`config.mk`:
```
export PLATFORM = asap7
export DESIGN_NAME = input_capture_mc_flat
export DESIGN_NICKNAME = d
export VERILOG_FILES = /design/src/rtl/input_capture_mc_pkg.sv /design/src/rtl/input_capture_mc_if.sv /design/src/rtl/input_capture_mc_chan.sv /design/src/rtl/input_capture_mc.sv /design/src/flat_wrapper.sv
export SDC_FILE = /design/constraint.sdc
export NUM_CORES = 1
export LEC_CHECK = 0
export BUFFER_PORTS_ARGS = -buffer_cell BUFx2_ASAP7_75t_R
export CORE_MARGIN = 1.5
export CORE_UTILIZATION = 35
export CORNER = BC
export DETAILED_ROUTE_END_ITERATION = 7
export SYNTH_ARGS = -nofsm -noshare
export SYNTH_HDL_FRONTEND = slang
export SYNTH_SLANG_ARGS = --single-unit
```
`constraint.sdc`:
```
# times in ps, capacitances in fF
create_clock -name i_sysclk -period 715 [get_ports i_sysclk]
set_input_delay 71.5 -clock i_sysclk [delete_from_list [all_inputs] [get_ports i_sysclk]]
set_output_delay 71.5 -clock i_sysclk [all_outputs]
set_load 1 [all_outputs]
```
`src/rtl/input_capture_mc_pkg.sv`:
```
// Shared definitions for the multi-channel input capture block.
// Latency: none (types and constant functions only).
// Backpressure: not applicable.
package input_capture_pkg;

  // Edge-select encoding, two bits per channel
  typedef enum logic [1:0] {
    EDGE_NONE = 2'b00,
    EDGE_RISE = 2'b01,
    EDGE_FALL = 2'b10,
    EDGE_BOTH = 2'b11
  } edge_sel_e;

  // FIFO pointer width; a depth of 1 still needs a 1-bit pointer
  function automatic int ptr_width(input int depth);
    return (depth > 1) ? $clog2(depth) : 1;
  endfunction

  // Channel-select width; a single channel still gets a 1-bit select
  function automatic int sel_width(input int n);
    return (n > 1) ? $clog2(n) : 1;
  endfunction

endpackage

```
`src/rtl/input_capture_mc_if.sv`:
```
// Pop/status bus between the capture block and the control_logic front-end.
// Latency: a pop issued in cycle n returns data in cycle n+1.
// Backpressure: none; an empty or out-of-range pop simply returns o_rd_valid=0.
interface input_capture_mc_if
  import input_capture_pkg::*;
#(
  parameter int CNT_W   = 16,
  parameter int CH_NUM  = 4,
  parameter int RD_CH_W = sel_width(CH_NUM)
);
  logic               i_rd;
  logic [RD_CH_W-1:0] i_rd_ch;
  logic [CNT_W-1:0]   o_rd_data;
  logic               o_rd_valid;
  logic [CH_NUM-1:0]  o_ic_flg;
  logic [CH_NUM-1:0]  o_ovf;

  // Bus front-end side
  modport master (
    output i_rd, i_rd_ch,
    input  o_rd_data, o_rd_valid, o_ic_flg, o_ovf
  );

  // Capture block side
  modport slave (
    input  i_rd, i_rd_ch,
    output o_rd_data, o_rd_valid, o_ic_flg, o_ovf
  );
endinterface

```
`src/rtl/input_capture_mc_chan.sv`:
```
// One capture channel: pin synchroniser, edge detector, snapshot FIFO, sticky overflow.
// Latency: pin change sampled at edge k is pushed at edge k+SYNC_STAGES, flagged right after.
// Backpressure: a full FIFO drops the new capture and sets ovf unless a pop frees a slot that cycle.
module ic_chan
  import input_capture_pkg::*;
#(
  parameter int CNT_W       = 16,
  parameter int FIFO_DEPTH  = 4,
  parameter int SYNC_STAGES = 2
) (
  input  logic             clk,
  input  logic             rst_n,
  input  logic             armed,
  input  logic             cap_pin,
  input  logic             ch_en,
  input  logic [1:0]       edge_sel,
  input  logic             ch_clr,
  input  logic             pop_req,
  input  logic [CNT_W-1:0] cap_val,
  output logic             pop_ok,
  output logic [CNT_W-1:0] head_data,
  output logic             not_empty,
  output logic             ovf
);
  localparam int PTR_W = ptr_width(FIFO_DEPTH);
  localparam logic [PTR_W:0] DEPTH_C = (PTR_W+1)'(FIFO_DEPTH);

  logic [SYNC_STAGES-1:0] sync_q;
  logic                   hist_q;
  logic                   rise;
  logic                   fall;
  logic                   edge_hit;
  edge_sel_e              sel;

  logic [CNT_W-1:0] mem_q [FIFO_DEPTH];
  logic [PTR_W-1:0] wr_ptr_q;
  logic [PTR_W-1:0] rd_ptr_q;
  logic [PTR_W:0]   count_q;
  logic             ovf_q;

  logic full;
  logic empty;
  logic push_req;
  logic push_ok;
  logic ovf_set;

  // Shift the asynchronous pin through the synchroniser; history trails the last stage
  always_ff @(posedge clk) begin
    if (!rst_n) begin
      sync_q <= '0;
      hist_q <= 1'b0;
    end else begin
      sync_q <= {sync_q[SYNC_STAGES-2:0], cap_pin};
      hist_q <= sync_q[SYNC_STAGES-1];
    end
  end

  assign rise = sync_q[SYNC_STAGES-1] & ~hist_q;
  assign fall = ~sync_q[SYNC_STAGES-1] & hist_q;
  assign sel  = edge_sel_e'(edge_sel);

  // Qualify the raw transitions with the live edge select
  always_comb begin
    edge_hit = 1'b0;
    case (sel)
      EDGE_RISE: edge_hit = rise;
      EDGE_FALL: edge_hit = fall;
      EDGE_BOTH: edge_hit = rise | fall;
      default:   edge_hit = 1'b0;
    endcase
  end

  assign full     = (count_q == DEPTH_C);
  assign empty    = (count_q == '0);
  assign push_req = armed & ch_en & edge_hit & ~ch_clr;
  assign pop_ok   = pop_req & ~ch_clr & ~empty;
  // A pop in the same cycle frees the head slot, so a full FIFO still accepts the push
  assign push_ok  = push_req & (~full | pop_ok);
  assign ovf_set  = push_req & full & ~pop_ok;

  // Snapshot storage; contents are meaningless outside the occupied window so no reset
  always_ff @(posedge clk) begin
    if (push_ok) begin
      mem_q[wr_ptr_q] <= cap_val;
    end
  end

  // Pointer and occupancy bookkeeping; a flush discards any same-cycle push or pop
  always_ff @(posedge clk) begin
    if (!rst_n || ch_clr) begin
      wr_ptr_q <= '0;
      rd_ptr_q <= '0;
      count_q  <= '0;
    end else begin
      if (push_ok) wr_ptr_q <= wr_ptr_q + 1'b1;
      if (pop_ok)  rd_ptr_q <= rd_ptr_q + 1'b1;
      case ({push_ok, pop_ok})
        2'b10:   count_q <= count_q + 1'b1;
        2'b01:   count_q <= count_q - 1'b1;
        default: count_q <= count_q;
      endcase
    end
  end

  // Sticky overflow, cleared only by flush or reset
  always_ff @(posedge clk) begin
    if (!rst_n || ch_clr) begin
      ovf_q <= 1'b0;
    end else if (ovf_set) begin
      ovf_q <= 1'b1;
    end
  end

  assign head_data = mem_q[rd_ptr_q];
  assign not_empty = ~empty;
  assign ovf       = ovf_q;

endmodule

```
`src/rtl/input_capture_mc.sv`:
```
// Multi-channel input capture: shared prescaled timebase, per-channel capture FIFOs, indexed pop.
// Latency: pop data one cycle after i_rd; capture visible SYNC_STAGES+1 cycles after the pin edge.
// Backpressure: none on the pop side; full FIFOs drop new captures and raise o_ovf.
module input_capture_mc
  import input_capture_pkg::*;
#(
  parameter int CNT_W       = 16,
  parameter int CH_NUM      = 4,
  parameter int FIFO_DEPTH  = 4,
  parameter int SYNC_STAGES = 2
) (
  input  logic                  i_sysclk,
  input  logic                  i_sysrst,
  input  logic                  i_cnt_en,
  input  logic                  i_cnt_clr,
  input  logic                  i_prs_tick,
  input  logic [CH_NUM-1:0]     i_cap_pin,
  input  logic [CH_NUM-1:0]     i_ch_en,
  input  logic [2*CH_NUM-1:0]   i_edge_sel,
  input  logic [CH_NUM-1:0]     i_ch_clr,
  input_capture_mc_if.slave     bus,
  output logic [CNT_W-1:0]      o_cnt_data,
  output logic                  o_cnt_wrap
);
  localparam int SEL_W = sel_width(CH_NUM);
  localparam int ARM_W = $clog2(SYNC_STAGES + 2);
  localparam logic [ARM_W-1:0] ARM_MAX = ARM_W'(SYNC_STAGES + 1);

  logic [CNT_W-1:0]  cnt_q;
  logic              wrap_q;
  logic [ARM_W-1:0]  arm_q;
  logic              armed;

  logic [CH_NUM-1:0] pop_sel;
  logic [CH_NUM-1:0] pop_ok;
  logic [CH_NUM-1:0] not_empty;
  logic [CH_NUM-1:0] ovf;
  logic [CNT_W-1:0]  head_arr [CH_NUM];
  logic [CNT_W-1:0]  sel_data;

  logic [CNT_W-1:0]  rd_data_q;
  logic              rd_valid_q;

  // Free-running timebase; clear wins and never produces a wrap pulse
  always_ff @(posedge i_sysclk) begin
    if (!i_sysrst) begin
      cnt_q  <= '0;
      wrap_q <= 1'b0;
    end else begin
      wrap_q <= 1'b0;
      if (i_cnt_clr) begin
        cnt_q <= '0;
      end else if (i_cnt_en && i_prs_tick) begin
        cnt_q  <= cnt_q + 1'b1;
        wrap_q <= &cnt_q;
      end
    end
  end

  // Hold off detection until the synchronisers and history flops hold real pin data
  always_ff @(posedge i_sysclk) begin
    if (!i_sysrst) begin
      arm_q <= '0;
    end else if (arm_q != ARM_MAX) begin
      arm_q <= arm_q + 1'b1;
    end
  end

  assign armed = (arm_q == ARM_MAX);

  // Decode the pop index; out-of-range indices match no channel
  always_comb begin
    pop_sel = '0;
    for (int c = 0; c < CH_NUM; c++) begin
      pop_sel[c] = bus.i_rd && (bus.i_rd_ch == SEL_W'(c));
    end
  end

  for (genvar g = 0; g < CH_NUM; g++) begin : g_chan
    ic_chan #(
      .CNT_W      (CNT_W),
      .FIFO_DEPTH (FIFO_DEPTH),
      .SYNC_STAGES(SYNC_STAGES)
    ) u_chan (
      .clk      (i_sysclk),
      .rst_n    (i_sysrst),
      .armed    (armed),
      .cap_pin  (i_cap_pin[g]),
      .ch_en    (i_ch_en[g]),
      .edge_sel (i_edge_sel[2*g+1:2*g]),
      .ch_clr   (i_ch_clr[g]),
      .pop_req  (pop_sel[g]),
      .cap_val  (cnt_q),
      .pop_ok   (pop_ok[g]),
      .head_data(head_arr[g]),
      .not_empty(not_empty[g]),
      .ovf      (ovf[g])
    );
  end

  // At most one channel pops per cycle, so a priority-free OR-style select suffices
  always_comb begin
    sel_data = '0;
    for (int c = 0; c < CH_NUM; c++) begin
      if (pop_ok[c]) sel_data = head_arr[c];
    end
  end

  // Registered read port; data holds when nothing was popped
  always_ff @(posedge i_sysclk) begin
    if (!i_sysrst) begin
      rd_valid_q <= 1'b0;
      rd_data_q  <= '0;
    end else begin
      rd_valid_q <= |pop_ok;
      if (|pop_ok) rd_data_q <= sel_data;
    end
  end

  assign bus.o_rd_data  = rd_data_q;
  assign bus.o_rd_valid = rd_valid_q;
  assign bus.o_ic_flg   = not_empty;
  assign bus.o_ovf      = ovf;
  assign o_cnt_data     = cnt_q;
  assign o_cnt_wrap     = wrap_q;

endmodule

```
`src/flat_wrapper.sv`:
```
// flat-port wrapper written by rule: the top's interface ports become plain ports
module input_capture_mc_flat import input_capture_pkg::*;
#(
  parameter int CNT_W       = 16,
  parameter int CH_NUM      = 4,
  parameter int FIFO_DEPTH  = 4,
  parameter int SYNC_STAGES = 2
)
  (i_sysclk, i_sysrst, i_cnt_en, i_cnt_clr, i_prs_tick, i_cap_pin, i_ch_en, i_edge_sel, i_ch_clr, o_cnt_data, o_cnt_wrap, bus_i_rd, bus_i_rd_ch, bus_o_rd_data, bus_o_rd_valid, bus_o_ic_flg, bus_o_ovf);
  input_capture_mc_if #(.CNT_W(CNT_W), .CH_NUM(CH_NUM), .RD_CH_W(2)) bus_i ();
  input  logic i_sysclk;
  input  logic i_sysrst;
  input  logic i_cnt_en;
  input  logic i_cnt_clr;
  input  logic i_prs_tick;
  input  logic [CH_NUM-1:0] i_cap_pin;
  input  logic [CH_NUM-1:0] i_ch_en;
  input  logic [2*CH_NUM-1:0] i_edge_sel;
  input  logic [CH_NUM-1:0] i_ch_clr;
  output logic [CNT_W-1:0] o_cnt_data;
  output logic o_cnt_wrap;
  input wire logic [$bits(bus_i.i_rd)-1:0] bus_i_rd;
  input wire logic [$bits(bus_i.i_rd_ch)-1:0] bus_i_rd_ch;
  output wire logic [$bits(bus_i.o_rd_data)-1:0] bus_o_rd_data;
  output wire logic [$bits(bus_i.o_rd_valid)-1:0] bus_o_rd_valid;
  output wire logic [$bits(bus_i.o_ic_flg)-1:0] bus_o_ic_flg;
  output wire logic [$bits(bus_i.o_ovf)-1:0] bus_o_ovf;
  assign bus_i.i_rd = bus_i_rd;
  assign bus_i.i_rd_ch = bus_i_rd_ch;
  assign bus_o_rd_data = bus_i.o_rd_data;
  assign bus_o_rd_valid = bus_i.o_rd_valid;
  assign bus_o_ic_flg = bus_i.o_ic_flg;
  assign bus_o_ovf = bus_i.o_ovf;
  input_capture_mc #(.CNT_W(CNT_W), .CH_NUM(CH_NUM), .FIFO_DEPTH(FIFO_DEPTH), .SYNC_STAGES(SYNC_STAGES)) u_core (.i_sysclk(i_sysclk), .i_sysrst(i_sysrst), .i_cnt_en(i_cnt_en), .i_cnt_clr(i_cnt_clr), .i_prs_tick(i_prs_tick), .i_cap_pin(i_cap_pin), .i_ch_en(i_ch_en), .i_edge_sel(i_edge_sel), .i_ch_clr(i_ch_clr), .bus(bus_i), .o_cnt_data(o_cnt_data), .o_cnt_wrap(o_cnt_wrap));
endmodule
```
==> impl_metrics.csv, run 1 <==
group,metric,value,unit
status,status,"completed",
die,core-area,661,µm²
logic_synthesis,synth.most_common_cell,"NAND2x1",
setup_path,path_cells,"NOR2x1, AND3x1, NAND3x1, OR4x1, NAND2x1, OA21x2",
flow_run,cap_violations,0,
setup_path,r2r_slack,399,ps
timing,max_freq,3160,MHz
clock_network,cts_tree,"done",
clock_network,cts_buffers,19,
logic_synthesis,synthFlopType,"DFFHQNx1",
finish,seq_area,100,µm²
global_route,grtUsageTotal,6.56,%
power,combinationalPowerShare,5.7,%
logic_synthesis,netlist.area_leader.share,43.0,%
die,num_io_pins,70,
global_route,grt_pass1_vias,13200,
timing,setup-violations-final,0,
clock_network,cts_root_buffer,"BUFx8",
die,fp-row-count,95,
power,finalPower,1.39,mW
logic_synthesis,yosys.area.top_type,"DFFHQNx1",
logic_synthesis,syn_area,233,µm²
power,p_leak,178,nW
detailed_routing,post_drt_wl_per_cell,2.28,µm
detailed_routing,drtIter0Drc,371,
finish,n_fill_cell,3079,
power,power.internal,1.09,mW
placement,dpl_cell_area,234,µm²
clock_network,cts.sink_count,344,
timing,tightest_slew,248,ps
timing,period_minus_slack,316,ps
logic_synthesis,syn_nets,1862,
die,die_h,28.8,µm
logic_synthesis,yosys_warnings,1,
die,start_util,35.3,%
setup_path,path_delay_family,"simple AND/OR/NAND/NOR gates",
finish,insertedDiodeCount,0,
finish,syn_to_final_growth,3.85,%
power,seq_power_share,55.3,%
setup_path,timing.rr.end,"u_core.g_chan[1].u_chan.mem_q[2][7]",
finish,nets,1807,
logic_synthesis,ys_types,35,
timing,holdWs,12.4,ps
clock_network,cts.clk_slew.worst_paths,14,ps
setup_path,r2r_cells,6,
logic_synthesis,synth.avg_cell_area,0.127,µm²
min_path,hold_path_depth,2,
global_route,gr-total-overflow,0,
power,switching_power,304,µW
min_path,min_path_type,"input port to flip-flop",
setup_path,r2r_start,"u_core.arm_q[1]",
setup_path,worst-setup-path-type,"flip-flop to flip-flop",
finish,multi_input_area,113,µm²
placement,gp_congestion,0.560,
placement,placed_cells,1996,
setup_path,worstSetupEndpointType,"flip-flop",
power,peakVddDrop,0.00241,V
finish,instances_no_fill,2028,
timing,final.period_utilization,44.2,%
power,clock_power_share,39.0,%
timing,grt_setup_unrepaired,"no",
clock_network,cts.path.max_buffers,3,
setup_path,path_max_fanout,32,
detailed_routing,first_pass_iters,4,
logic_synthesis,seq_area_frac_synth,43.0,%
detailed_routing,wirelength,4.63,mm
logic_synthesis,synth_area_leaders,"DFFHQNx1, NAND2x1, OA21x2, OA211x2, BUFx2",
setup_path,critPathLaunchType,"flip-flop",
clock_network,cts_setup_buffers,0,
setup_path,endpoint,"u_core.g_chan[1].u_chan.mem_q[2][7]",
global_route,grt_max_degree,65,
setup_path,crit_buf_inv,0,
setup_path,arrival,372,ps
logic_synthesis,syn-instance-count,1834,
setup_path,startpoint,"u_core.arm_q[1]",
detailed_routing,vias,14500,
placement,hpwl,3.11,mm
clock_network,postCtsResizedCells,0,
setup_path,worst_path_largest_cell_delay,104,ps
detailed_routing,detail-route-antenna-nets,0,
logic_synthesis,synth_common_cells,"NAND2x1, DFFHQNx1, OA21x2",
die,dieArea,830,µm²
power,switching_share,21.8,%
power,powerDensity,5750,nW/µm²
finish,finalInstanceArea,242,µm²
logic_synthesis,synthArstFlopShare,0,%
timing,slew-limit-headroom,22.4,%
clock_network,clock_latency,70,ps
detailed_routing,drc,0,
logic_synthesis,ys_ff_latch,344,
setup_path,cp.depth,6,
timing,slew_viol_final,0,
timing,hold_viol_final,0,
timing,fin_tns_setup,0,ps
finish,final_layout_size_suffix_gt1_share,37.0,%
clock_network,h-tree-depth,1,
detailed_routing,avgViaCountPerCell,7.17,
placement,io_buffer_count,69,
setup_path,worst_path_max_delay_cell,"OR4x1",
die,die_w,28.8,µm
clock_network,cts_hold_buf,0,
timing,fin_worst_skew,8.09,ps
global_route,grt_pass1_wl,7.12,mm
setup_path,required,771,ps
==> layout by cell type (no fill, tap or decap), types with 2 or more instances in the layout <==
cell type,count
NAND2x1,388
DFFHQNx1,340
OA21x2,331
INVx1,205
OA211x2,133
BUFx2,73
AND2x2,56
AND3x1,38
NOR2x1,31
OR4x1,30
AOI21x1,21
OR3x1,18
XNOR2x2,16
BUFx16f,16
OAI21x1,13
OR2x2,11
AO21x1,9
AND4x1,9
NAND3x1,7
BUFx12,5
BUFx3,5
OR5x1,4
DFFHQNx2,4
AOI211x1,3
NOR3x1,3
OAI22x1,3
BUFx8,3
XOR2x2,2
==> worst register-to-register path: cells and delay by family, from the launching register on <==
| kind | cells | stage delay (ps) |
|---|---|---|
| AO/OA/AOI/OAI | 1 | 19 |
| flip-flops | 1 | 48 |
| AND/OR/NAND/NOR | 5 | 236 |
==> power groups by stage <==
stage               Clock, mW  Sequential [mW]  Combinational [mW]
floorplan                   0            0.795              0.0719
finish                  0.543            0.771              0.0797
global placement            0            0.796              0.0786
global route            0.569            0.770              0.0836
detailed placement          0            0.796              0.0794
CTS                     0.550            0.771              0.0798
==> cell families after synthesis <==
logic type             after synthesis  synth area share, %
AND/OR/NAND/NOR                    599                 23.1
AO/OA/AOI/OAI                      517                 23.9
buffers and inverters              355                 8.67
flip-flops                         344                 43.0
XOR/XNOR                            19                 1.31
==> worst min path at each step <==
stage	end	startpoint
after floorplan	u_core.g_chan[0].u_chan.sync_q[1]	u_core.g_chan[0].u_chan.sync_q[0]
after global placement	u_core.g_chan[3].u_chan.sync_q[1]	u_core.g_chan[3].u_chan.sync_q[0]
after detailed placement	u_core.g_chan[3].u_chan.sync_q[1]	u_core.g_chan[3].u_chan.sync_q[0]
after CTS	u_core.g_chan[0].u_chan.ovf	i_ch_clr[0]
after global routing	u_core.g_chan[3].u_chan.sync_q[0]	i_cap_pin[3]
final	u_core.g_chan[0].u_chan.ovf	i_ch_clr[0]
==> area by class of cell <==
type | instances | area share (%)
clock buffers | 28 | 2.94
clock inverters | 4 | 0.271
inverters | 205 | 3.70
multi-input cells | 1135 | 46.5
flip-flops and latches | 344 | 41.4
well taps | 238 | 2.87
repair buffers | 74 | 2.26
==> stage by stage <==
| step | worst slack (ps) | util, % |
|---|---|---|
| final | 399 | 36.7 |
| after global routing | 389 | 36.7 |
| after CTS | 401 | 36.7 |
| after detailed placement | 364 | 35.5 |
| after global placement | 370 | 35.5 |
| after floorplan | 456 | - |
==> sequential cells by signal, summed over array words and instances (netlist names), named ones only <==
signal	cells
u_core.arm_q	2
u_core.bus.o_rd_data	16
u_core.bus.o_rd_valid	1
u_core.g_chan.u_chan.count_q	12
u_core.g_chan.u_chan.hist_q	4
u_core.g_chan.u_chan.mem_q	256
u_core.g_chan.u_chan.ovf	4
u_core.g_chan.u_chan.rd_ptr_q	8
u_core.g_chan.u_chan.sync_q	8
u_core.g_chan.u_chan.wr_ptr_q	8
u_core.o_cnt_data	16
u_core.o_cnt_wrap	1
==> per-layer routing <==
metal	vias up	wire, µm	GRT usage (%)
M7	-	0	0
M6	0	0	0
M5	0	90	0.957
M4	68	235	1.16
M3	468	2190	13.2
M2	8135	2110	16.5
M1	5868	-	-
Note: power is estimated with default switching activity, not from simulation.
==> run 2: changes to the inputs <==
==> constraint.sdc (replaced) <==
# times in ps, capacitances in fF
create_clock -name i_sysclk -period 280 [get_ports i_sysclk]
set_input_delay 28 -clock i_sysclk [delete_from_list [all_inputs] [get_ports i_sysclk]]
set_output_delay 28 -clock i_sysclk [all_outputs]
set_load 1 [all_outputs]
==> run 2 against run 1 <==
Sequential share of layout area shrank 1.2 points. Utilization grew 1.1 points. Hold slack lost 7.4 ps. Largest cell class unchanged. Non-clock buffer count grew 69. Clock-buffer cell count is the same. Die area is the same. Setup slack lost 370 ps.
==> impl_metrics.csv, run 2 (same netlist as run 1, synthesis figures left out) <==
group,metric,value,unit
timing,fin_tns_setup,0,ps
power,p_leak,189,nW
timing,setup_slack,25.5,ps
clock_network,cts_hold_buf,23,
setup_path,worstSetupEndpointType,"output port",
detailed_routing,detail-route-antenna-nets,0,
setup_path,worst-setup-path-type,"flip-flop to output port",
clock_network,cts.sink_count,344,
detailed_routing,drtIter0Drc,272,
finish,n_fill_cell,3092,
timing,fin_worst_skew,8.70,ps
timing,slew_viol_final,0,
detailed_routing,dr_wl_m3,2.24,mm
placement,io_buffer_count,69,
global_route,grtUsageTotal,6.58,%
placement,gp_congestion,0.545,
finish,nets,1876,
clock_network,h-tree-depth,1,
finish,final_layout_size_suffix_gt1_share,39.4,%
setup_path,arrival,227,ps
clock_network,cts.path.max_buffers,3,
finish,insertedDiodeCount,0,
placement,hpwl,3.23,mm
global_route,grt_pass1_vias,13600,
die,die_w,28.8,µm
clock_network,cts_buffers,19,
global_route,gr-total-overflow,0,
die,die_h,28.8,µm
clock_network,cts.clk_slew.worst_paths,16,ps
timing,slew-limit-headroom,67.0,%
clock_network,cts_root_buffer,"BUFx8",
detailed_routing,m2_length,2.03,mm
detailed_routing,vias,14900,
clock_network,cts_setup_buffers,0,
setup_path,r2r_cells,7,
die,core-area,661,µm²
die,num_io_pins,70,
finish,top_register,"u_core.g_chan.u_chan.mem_q",
detailed_routing,wl_m4,248,µm
detailed_routing,post_drt_wl_per_cell,2.19,µm
detailed_routing,drc,0,
setup_path,critPathLaunchType,"flip-flop",
timing,grt_setup_unrepaired,"no",
setup_path,required,252,ps
finish,syn_to_final_growth,6.99,%
timing,period_minus_slack,255,ps
detailed_routing,avgViaCountPerCell,7.12,
flow_run,cap_violations,0,
timing,setup-violations-final,0,
timing,tightest_slew,106,ps
clock_network,clock_latency,71,ps
placement,dp_slack,36.0,ps
detailed_routing,wirelength,4.60,mm
setup_path,path_max_fanout,13,
placement,placed_cells,2042,
power,peakVddDrop,0.00635,V
detailed_routing,first_pass_iters,4,
finish,final_common_cell,"NAND2x1",
min_path,hold_path_depth,4,
clock_network,postCtsResizedCells,0,
timing,hold_viol_final,0,
finish,multi_input_area,113,µm²
die,fp-row-count,95,
finish,instances_no_fill,2099,
power,powerDensity,14500,nW/µm²
global_route,grt_max_degree,52,
finish,seq_area,100,µm²
power,finalPower,3.61,mW
clock_network,cts_tree,"done",
timing,final.period_utilization,90.9,%
finish,largest_reg_flops,256,
global_route,grt_pass1_wl,7.18,mm
die,start_util,35.3,%
finish,layout_common_cells,"NAND2x1, DFFHQNx1, OA21x2",
timing,max_freq,3930,MHz
min_path,min_path_type,"input port to flip-flop",
status,status,"completed",
die,dieArea,830,µm²
## run 2: path summary, 6_finish.rpt
check | from | end | slack [ps]
setup / recovery | u_core.o_cnt_data[13] | o_cnt_data[13] | 25
setup reg to reg | u_core.g_chan[2].u_chan.count_q[1] | u_core.g_chan[2].u_chan.mem_q[2][7] | 37
hold / removal | i_cnt_en | u_core.o_cnt_data[1] | 5
hold reg to reg | u_core.g_chan[3].u_chan.sync_q[0] | u_core.g_chan[3].u_chan.sync_q[1] | 31
## run 2: per-stage QoR
stage	area (µm²)	utilization, %	hold WS (ps)
floorplan	233	-	23.3
global placement	240	36.3	33.2
detailed placement	240	36.3	33.4
CTS	249	37.8	0.433
global route	249	37.8	3.11
finish	249	37.8	5.05
## run 2: per-layer routing
| metal | vias to the layer above | part of all wire (%) | GRT usage (%) |
|---|---|---|---|
| M1 | 6008 | - | - |
| M2 | 8385 | 44 | 16.3 |
| M3 | 492 | 49 | 13.5 |
| M4 | 58 | 5.4 | 1.22 |
| M5 | 0 | 1.7 | 0.880 |
| M6 | 0 | 0 | 0 |
| M7 | - | 0 | 0 |
## run 2: worst max-delay path, cell delays in order, from the launching register on
cell,delay (ps)
DFFHQNx1,67
INVx1,54
BUFx2,29
## run 2: cell type report
cell class,count,area share (%)
flip-flops and latches,344,40.2
multi-input cells,1135,45.2
inverters,205,3.59
clock inverters,6,0.345
clock buffers,28,2.95
repair buffers,143,4.94
well taps,238,2.78
## run 2: power by group
group / switching, mW / internal [mW] / leakage (nW)
Clock: 0.681 / 0.756 / 7.80
Combinational: 0.0720 / 0.139 / 132
Sequential: 0.0409 / 1.92 / 49.4
Total: 0.794 / 2.82 / 189
==> run 3: changes to the inputs <==
--- a/config.mk
+++ b/config.mk
@@ -9,6 +9,7 @@
 export CORE_MARGIN = 1.5
 export CORE_UTILIZATION = 35
 export CORNER = BC
+export CTS_BUF_LIST = BUFx8_ASAP7_75t_R
 export DETAILED_ROUTE_END_ITERATION = 7
 export SYNTH_ARGS = -nofsm -noshare
 export SYNTH_HDL_FRONTEND = slang
==> run 3 against run 2 <==
Routed wire length rose by 1.5%. Via count up 0.29%. Die area stayed put. Critical endpoint unchanged. Hold slack improved by 2.6 ps. Critical path type unchanged. Register-to-register slack improved by 2 ps. Global-route usage is 0.16 points higher. Final area is 0.19% higher. Utilization rose by 0.071 points.
==> impl_metrics.csv, run 3 (same netlist as run 1, synthesis figures left out) <==
group,metric,value,unit
detailed_routing,m2_length,2.06,mm
clock_network,h-tree-depth,2,
die,die_h,28.8,µm
power,switching_share,21.6,%
die,start_util,35.3,%
clock_network,cts.clk_slew.worst_paths,12,ps
die,fp-row-count,95,
setup_path,worst_path_largest_cell_delay,66,ps
status,status,"completed",
detailed_routing,drtIter0Drc,279,
detailed_routing,drc,0,
power,finalPower,3.59,mW
setup_path,worst_path_max_delay_cell,"DFFHQNx1",
min_path,hold_path_depth,6,
clock_network,cts.path.max_buffers,3,
global_route,grt_pass1_vias,13800,
power,peakVddDrop,0.00407,V
min_path,whs_endpoint,"u_core.g_chan[2].u_chan.count_q[1]",
finish,n_fill_cell,3129,
timing,slew_viol_final,0,
setup_path,worstSetupEndpointType,"output port",
setup_path,required,252,ps
clock_network,cts_tree,"done",
finish,seq_area,100,µm²
clock_network,cts_root_buffer,"BUFx8",
detailed_routing,post_drt_wl_per_cell,2.19,µm
timing,slew-limit-headroom,62.3,%
clock_network,postCtsResizedCells,0,
die,die_w,28.8,µm
finish,insertedDiodeCount,0,
setup_path,critPathLaunchType,"flip-flop",
detailed_routing,first_pass_iters,4,
flow_run,cap_violations,0,
finish,instances_no_fill,2129,
setup_path,path_cells,"INVx1, BUFx2",
finish,layout_common_cells,"NAND2x1, DFFHQNx1, OA21x2",
finish,multi_input_area,113,µm²
clock_network,cts.sink_count,344,
global_route,gr-total-overflow,0,
detailed_routing,vias,15000,
timing,period_minus_slack,249,ps
timing,tightest_slew,121,ps
placement,hpwl,3.23,mm
setup_path,timing.rr.end,"u_core.g_chan[2].u_chan.mem_q[2][6]",
timing,hold_viol_final,0,
placement,gp_congestion,0.545,
finish,nets,1896,
detailed_routing,dr_wl_m3,2.23,mm
setup_path,r2r_start,"u_core.g_chan[2].u_chan.count_q[1]",
clock_network,cts_setup_buffers,0,
die,core-area,661,µm²
clock_network,cts_hold_buf,21,
setup_path,r2r_slack,39,ps
power,seq_power_share,55.0,%
power,switching_power,774,µW
clock_network,cts_buffers,41,
power,combinationalPowerShare,5.9,%
timing,setup-violations-final,0,
power,powerDensity,14300,nW/µm²
setup_path,r2r_cells,7,
timing,fin_worst_skew,4.41,ps
global_route,grt_max_degree,52,
placement,placed_cells,2042,
power,clock_power_share,39.1,%
clock_network,clock_latency,64,ps
setup_path,arrival,221,ps
timing,final.period_utilization,89.0,%
power,power.internal,2.81,mW
detailed_routing,wirelength,4.67,mm
min_path,min_from,"i_ch_clr[2]",
global_route,grtUsageTotal,6.74,%
setup_path,path_max_fanout,13,
finish,final_common_cell,"NAND2x1",
timing,grt_setup_unrepaired,"no",
min_path,min_path_type,"input port to flip-flop",
placement,io_buffer_count,69,
finish,top_register,"u_core.g_chan.u_chan.mem_q",
timing,max_freq,4010,MHz
die,num_io_pins,70,
finish,syn_to_final_growth,7.19,%
finish,final_layout_size_suffix_gt1_share,39.4,%
power,p_leak,189,nW
detailed_routing,detail-route-antenna-nets,0,
detailed_routing,wl_m4,273,µm
finish,largest_reg_flops,256,
global_route,grt_pass1_wl,7.30,mm
setup_path,worst-setup-path-type,"flip-flop to output port",
timing,fin_tns_setup,0,ps
die,dieArea,830,µm²
detailed_routing,avgViaCountPerCell,7.04,
[run 3: cell types whose count changed in the layout (fill, tap and decap cells not counted), sizes merged]
cell | before | now
CKINVDC | 1 | 0
BUF | 171 | 186
INV | 210 | 226
[run 3: power by group through the flow]
stage               Sequential, mW  Combinational [mW]  Clock, mW
floorplan                     2.03               0.183          0
global placement              2.03               0.203          0
detailed placement            2.03               0.204          0
CTS                           1.97               0.211       1.42
global route                  1.97               0.221       1.48
finish                        1.97               0.211       1.40
[run 3: how the worst max path moves through the flow]
stage,cells past startpoint,start,slack [ps],to
floorplan,7,u_core.o_cnt_data[5],42,u_core.o_cnt_wrap
global placement,8,bus_i_rd_ch[1],38,u_core.g_chan[2].u_chan.mem_q[2][7]
detailed placement,7,bus_i_rd_ch[0],36,u_core.g_chan[0].u_chan.mem_q[1][7]
CTS,2,u_core.o_cnt_data[13],24,o_cnt_data[13]
global route,2,u_core.o_cnt_data[9],19,o_cnt_data[9]
finish,2,u_core.o_cnt_data[13],31,o_cnt_data[13]
[run 3: routing by layer]
metal | global-route usage, % | vias to the layer above | share of wire, %
M2 | 16.3 | 8370 | 44
M4 | 1.47 | 91 | 5.8
M7 | 0 | - | 0
M3 | 13.5 | 467 | 48
M5 | 1.40 | 0 | 2.1
M1 | - | 6058 | -
M6 | 0 | 0 | 0
[run 3: worst max-delay path: cells and delay by family (launching register included)]
| family | cells | cell delay, ps |
|---|---|---|
| flops | 1 | 66 |
| buf+inv | 2 | 84 |
[run 3: area by class of cell]
cell class,instances,share of cell area (%)
Inverter,205,3.59
Multi-Input combinational cell,1135,45.1
Timing Repair Buffer,141,4.88
Sequential cell,344,40.2
Tap cell,238,2.78
Clock inverter,21,0.385
Clock buffer,45,3.15
[run 3: metrics by stage]
| stage | utilization, % | hold WS, ps | setup slack [ps] | cell area (µm²) |
|---|---|---|---|---|
| 2_1_floorplan | - | 23.3 | 41.6 | 233 |
| 3_3_place_gp | 36.3 | 33.2 | 37.9 | 240 |
| 3_5_place_dp | 36.3 | 33.4 | 36.0 | 240 |
| 4_1_cts | 37.8 | 1.88 | 24.4 | 250 |
| 5_1_grt | 37.8 | 3.93 | 19.0 | 250 |
| 6_report | 37.8 | 7.70 | 30.7 | 250 |
